`src/rtl/hilo_muldiv_unit.sv`:
```
// Purpose : iterative 32x32 radix-2 shift-add multiply/accumulate on the HI/LO pair
//           (MULT, MULTU, MADD, MSUB) plus single-cycle MTHI/MTLO moves.
// Latency : multiply commits 33 edges after the accepting edge; MTHI/MTLO commit at the accepting edge.
// Backpr. : o_busy is high while a multiply is in flight; i_start is ignored until it falls.
// Ports   : i_clk, i_rst_n (async active-low), i_start, i_op[2:0], i_a/i_b[31:0] operands,
//           i_kill flush, o_hi/o_lo architectural registers, o_busy, o_done one-cycle commit pulse.
module hilo_muldiv_unit (
  input  logic        i_clk,
  input  logic        i_rst_n,
  input  logic        i_start,
  input  logic [2:0]  i_op,
  input  logic [31:0] i_a,
  input  logic [31:0] i_b,
  input  logic        i_kill,
  output logic [31:0] o_hi,
  output logic [31:0] o_lo,
  output logic        o_busy,
  output logic        o_done
);

  localparam logic [2:0] OP_MULTU = 3'd1;
  localparam logic [2:0] OP_MTHI  = 3'd4;
  localparam logic [2:0] OP_MTLO  = 3'd5;
  localparam logic [1:0] OP_MADD  = 2'd2;
  localparam logic [1:0] OP_MSUB  = 2'd3;

  typedef enum logic [1:0] {S_IDLE, S_RUN, S_WRITE} state_t;

  state_t      r_state;
  state_t      w_next;
  logic        w_accept;
  logic        w_mov_hi;
  logic        w_mov_lo;
  logic        w_commit;

  logic [31:0] r_hi;
  logic [31:0] r_lo;
  logic        r_done;
  logic [63:0] r_acc;
  logic [63:0] r_mcand;   // multiplicand, shifted left one place per RUN cycle
  logic [31:0] r_mplier;  // multiplier, shifted right so bit 0 is always the current bit
  logic [4:0]  r_cnt;
  logic        r_sign;
  logic [1:0]  r_op;      // multiply ops all have op[2]=0, so two bits identify them

  logic        w_signed;
  logic [31:0] w_abs_a;
  logic [31:0] w_abs_b;
  logic [63:0] w_prod;
  logic [63:0] w_result;

  // State register
  always_ff @(posedge i_clk or negedge i_rst_n) begin
    if (!i_rst_n) begin
      r_state <= S_IDLE;
    end else begin
      r_state <= w_next;
    end
  end

  // Next state and control decode; Kill overrides both acceptance and commit
  always_comb begin
    w_next   = r_state;
    w_accept = 1'b0;
    w_mov_hi = 1'b0;
    w_mov_lo = 1'b0;
    w_commit = 1'b0;
    case (r_state)
      S_IDLE: begin
        if (i_start && !i_kill) begin
          if (!i_op[2]) begin
            w_accept = 1'b1;
            w_next   = S_RUN;
          end else if (i_op == OP_MTHI) begin
            w_mov_hi = 1'b1;
          end else if (i_op == OP_MTLO) begin
            w_mov_lo = 1'b1;
          end
        end
      end
      S_RUN: begin
        if (i_kill) begin
          w_next = S_IDLE;
        end else if (r_cnt == 5'd31) begin
          w_next = S_WRITE;
        end
      end
      S_WRITE: begin
        w_next   = S_IDLE;
        w_commit = !i_kill;
      end
      default: w_next = S_IDLE;
    endcase
  end

  // 0x80000000 negates to itself, which is the correct magnitude read as unsigned
  assign w_signed = (i_op != OP_MULTU);
  assign w_abs_a  = (w_signed && i_a[31]) ? (32'd0 - i_a) : i_a;
  assign w_abs_b  = (w_signed && i_b[31]) ? (32'd0 - i_b) : i_b;

  assign w_prod = r_sign ? (64'd0 - r_acc) : r_acc;

  always_comb begin
    case (r_op)
      OP_MADD: w_result = {r_hi, r_lo} + w_prod;
      OP_MSUB: w_result = {r_hi, r_lo} - w_prod;
      default: w_result = w_prod;
    endcase
  end

  // Datapath
  always_ff @(posedge i_clk or negedge i_rst_n) begin
    if (!i_rst_n) begin
      r_hi     <= 32'd0;
      r_lo     <= 32'd0;
      r_done   <= 1'b0;
      r_acc    <= 64'd0;
      r_mcand  <= 64'd0;
      r_mplier <= 32'd0;
      r_cnt    <= 5'd0;
      r_sign   <= 1'b0;
      r_op     <= 2'd0;
    end else begin
      r_done <= w_commit | w_mov_hi | w_mov_lo;
      if (w_accept) begin
        r_mcand  <= {32'd0, w_abs_a};
        r_mplier <= w_abs_b;
        r_acc    <= 64'd0;
        r_cnt    <= 5'd0;
        r_sign   <= w_signed & (i_a[31] ^ i_b[31]);
        r_op     <= i_op[1:0];
      end
      if (r_state == S_RUN) begin
        if (r_mplier[0]) begin
          r_acc <= r_acc + r_mcand;
        end
        r_mcand  <= r_mcand << 1;
        r_mplier <= r_mplier >> 1;
        r_cnt    <= r_cnt + 5'd1;
      end
      if (w_commit) begin
        {r_hi, r_lo} <= w_result;
      end
      if (w_mov_hi) begin
        r_hi <= i_a;
      end
      if (w_mov_lo) begin
        r_lo <= i_a;
      end
    end
  end

  assign o_hi   = r_hi;
  assign o_lo   = r_lo;
  assign o_done = r_done;
  assign o_busy = (r_state != S_IDLE);

endmodule

```
`config.mk`:
```
export PLATFORM = asap7
export DESIGN_NAME = hilo_muldiv_unit
export DESIGN_NICKNAME = d
export VERILOG_FILES = /design/src/rtl/hilo_muldiv_unit.sv
export SDC_FILE = /design/constraint.sdc
export NUM_CORES = 1
export LEC_CHECK = 0
export BUFFER_PORTS_ARGS = -buffer_cell BUFx2_ASAP7_75t_R
export CAP_MARGIN = 10
export CORE_MARGIN = 1
export CORE_UTILIZATION = 68
export CORNER = TC
export CTS_CLUSTER_SIZE = 28
export DETAILED_ROUTE_END_ITERATION = 7
export GPL_TIMING_DRIVEN = 0
export PLACE_DENSITY = 0.95
export SETUP_SLACK_MARGIN = 15.0
export SLEW_MARGIN = 10
export SYNTH_ARGS = -nofsm -noshare
export SYNTH_HDL_FRONTEND = slang
export SYNTH_SLANG_ARGS = --single-unit
```
`constraint.sdc`:
```
# times in ps, capacitances in fF
create_clock -name i_clk -period 1455 [get_ports i_clk]
set_clock_uncertainty 15 [all_clocks]
set_input_delay 218.25 -clock i_clk [delete_from_list [all_inputs] [get_ports i_clk]]
set_output_delay 218.25 -clock i_clk [all_outputs]
set_load 3 [all_outputs]
```
==> results.yml <==
status:
  outcome: "completed"
sta:
  grt_setup_unrepaired: "no"
  hold_violations: 0
  maxSlewViolCount: 0
  worstMarginPinSlew_ps: 236.8
  tns_ps: 0
  max_freq_mhz: 1253
  fin_crit_sh: 0.5485
  final-setup-viol-count: 0
  period_needed_ps: 798.0
  relSlewSlack: 0.2600
critical_path:
  crit_path_cell_trace: "BUFx2, OR5x1, OR5x1, OR5x1, OR3x1, OR4x1, OR3x1, OR4x1, OR2x2, OR3x1, OR3x1, OR3x1, AND3x1, AO21x1, AO221x1"
  crit_slowest_cell: "OR5x1"
  end_kind: "flop"
  r2r_slack_ps: 702
  critical_path.top_delay_family: "simple AND/OR/NAND/NOR gates"
  slowest_delay_ps: 66
  cpMostUsedCell: "OR3x1"
  ff2ff_path_depth: 16
  path_depth: 15
  crit_path_max_fanout: 7
  required_ps: 1519
  cp.arrival_ps: 862
  worst_setup_path_start_kind: "primary input"
  crit_type: "in2reg"
  crit_buf_inv: 1
synthesis:
  postSynthAreaPerCell_um2: 0.1272
  netlist_area_um2: 393.3
  yosysUniqueCellTypes: 42
  synth.top_cell.area_share: 0.2265
  synth_area_leader_cell: "DFFASRHQNx1"
  syn_inst: 3092
  yosysSeqAreaShare: 0.2265
  ys_top_cells_by_area: "DFFASRHQNx1 23%, XNOR2x2 9.1%, XOR2x2 7.2%"
  ys_warn_count: 1
  ys_ff_latch: 235
place:
  dpl_cell_area_um2: 420.0
  dp_hpwl_mm: 8.959
  port_buffers: 136
  routabilityCongestion: 0.7024
clocking:
  postCtsSetupBuffers: 0
  post_cts_resized: 0
  root_buffer: "BUFx8"
  cts_tree: "built"
  cts_made_buffers: 16
  worstSkewPairLatency_ps: 89
  clkSinkCount: 235
  clk_pin_slew_worst_paths_ps: 16
  cts_max_level: 1
  cts.path.max_buffers: 3
  ctsHoldBuffers: 0
hold_path:
  hold_depth: 1
  hold_class: "reg2reg"
drt:
  drt_iter0_drc: 1144
  wl_mm: 10.98
  dr_total_vias: 33174
  drc: 0
  firstDrtPassIters: 5
  avgViaCountPerCell: 9.042
  avgRoutedWirePerCell_um: 2.993
  ant_nets: 0
final_layout:
  multiInputGateArea_um2: 280.0
  final_common_cell: "BUFx2"
  area.growth.synth_to_final_pct: 8.511
  fill_cells: 2663
  seq_area_um2: 89.08
  drive_gt1_frac: 0.4374
  diodes: 0
  final_area_um2: 426.8
  layout_common_cells: "356 x BUFx2, 294 x AO21x1, 235 x DFFASRHQNx1, 235 x TIEHIx1, 222 x XNOR2x2"
  layout.nets: 3556
die:
  rows: 88
  num_io_pins: 137
  die_h_um: 26.05
  core_um2: 569.7
  dieArea_um2: 678.6
  die_w_um: 26.05
  start_util: 0.6904
pwr:
  power.leakage_nw: 335.7
  ir_worst_vdd_uv: 1954
  p_int_mw: 1.141
  seq_power_share: 0.134
  pwr-share-comb: 0.791
  powerDensity_nw_per_um2: 5037
  switchingPower_mw: 1.008
  switching_share: 0.4690
  power.share.clock: 0.075
global_route:
  grt_overflow: 0
  grt_max_degree: 77
  grt_pass1_wl_mm: 15.91
  first_global_vias: 28173
  grt_util_all_layers: 0.1884
flow_run:
  cap_violations: 0
-- cells by family (layout without fill, tap and decap cells) --
| logic type | after synthesis | count (layout) | synth area share |
|---|---|---|---|
| XOR/XNOR | 398 | 398 | 0.1623 |
| adder cells (fa/ha/maj) | 137 | 137 | 0.04608 |
| other | 1 | 235 | 0.0001112 |
| flip-flops | 235 | 235 | 0.2265 |
| buffers and inverters | 401 | 568 | 0.06150 |
| AO/OA/AOI/OAI | 948 | 948 | 0.2760 |
| AND/OR/NAND/NOR | 972 | 972 | 0.2275 |
-- synthesized netlist by cell type --
cell	instances
OA211x2	66
TIEHIx1	1
NAND2x1	154
AOI21x1	24
OR2x2	149
INVx1	176
BUFx3	2
AND5x1	26
FAx1	2
AOI211x1	12
AOI22x1	3
AO211x2	5
OAI22x1	69
XNOR2x2	222
OAI21x1	148
AND2x2	138
AND3x1	94
DFFASRHQNx1	235
BUFx2	221
AND4x1	76
NAND3x1	14
AOI221x1	3
BUFx4	2
AO22x1	6
OA22x2	8
OR3x1	190
AO33x2	1
XOR2x2	176
OA33x2	3
NOR3x1	8
OA221x2	4
AO221x1	50
OR5x1	12
AO31x2	13
AO222x2	6
AO21x1	294
NOR2x1	69
OA21x2	195
AO32x1	23
OR4x1	42
MAJx2	135
OA31x2	15
-- power by group through the flow --
stage | logic, mW | clock network, mW | registers, mW
2_1_floorplan | 1.45 | 0 | 0.282
3_3_place_gp | 1.64 | 0 | 0.289
3_5_place_dp | 1.66 | 0 | 0.290
4_1_cts | 1.66 | 0.159 | 0.286
5_1_grt | 1.74 | 0.165 | 0.290
6_report | 1.70 | 0.161 | 0.287
-- routing by layer --
metal  GRT usage  wire length (um)  up-vias
M4       0.06707              2183      598
M2        0.4131              2910    17323
M3        0.3673              5077     3634
M6     0.0007380                26       22
M1             -                 -    11551
M7      0.009256                68        -
M5       0.07357               714       46
-- flip-flops by register name, indices dropped and copies added, names as in the netlist, 2 cells and up --
name and flops:
o_hi 32, o_lo 32, r_acc 64, r_cnt 5, r_mcand 64, r_mplier 32
r_op 2, r_state 2
-- worst reg2reg max path: cells and delay by family, from the launching register on --
kind                      cells  stage delay [ps]
AOI/OAI and AO/OA             6              207
xor gates and xnor gates      1               47
buffers and inverters         2               81
DFF                           1               56
and+or+nand+nor               7              340
-- layout make-up --
| type | count | share of cell area |
|---|---|---|
| Clock inverter | 9 | 0.003246 |
| Inverter | 176 | 0.01804 |
| Multi-Input combinational cell | 2455 | 0.6560 |
| Timing Repair Buffer | 139 | 0.02655 |
| Clock buffer | 19 | 0.01264 |
| Sequential cell | 235 | 0.2087 |
| Tap cell | 176 | 0.01203 |
| Tie cell | 235 | 0.02409 |
| Buffer | 225 | 0.03864 |
-- worst paths after layout --
path	from	to
setup reg to reg	r_acc[3]	o_hi[31]
hold reg to reg	r_mcand[43]	r_mcand[44]
setup / recovery	i_a[0]	r_mcand[30]
min in group asynchronous	i_rst_n	r_mplier[28]
hold / removal	r_mcand[43]	r_mcand[44]
max in group asynchronous	i_rst_n	r_acc[63]
-- per-stage QoR --
stage	utilization	setup WS, ps	hold slack, ps	total power [mW]	cells
floorplan	-	663.7	49.14	1.734	3326
global placement	0.7348	594.9	52.04	1.925	3638
finish	0.7492	657.0	52.27	2.150	3669
detailed placement	0.7373	587.0	53.21	1.946	3641
CTS	0.7492	671.4	52.65	2.110	3669
global route	0.7492	657.1	55.56	2.193	3669
Note: power is estimated with default switching activity, not from simulation.
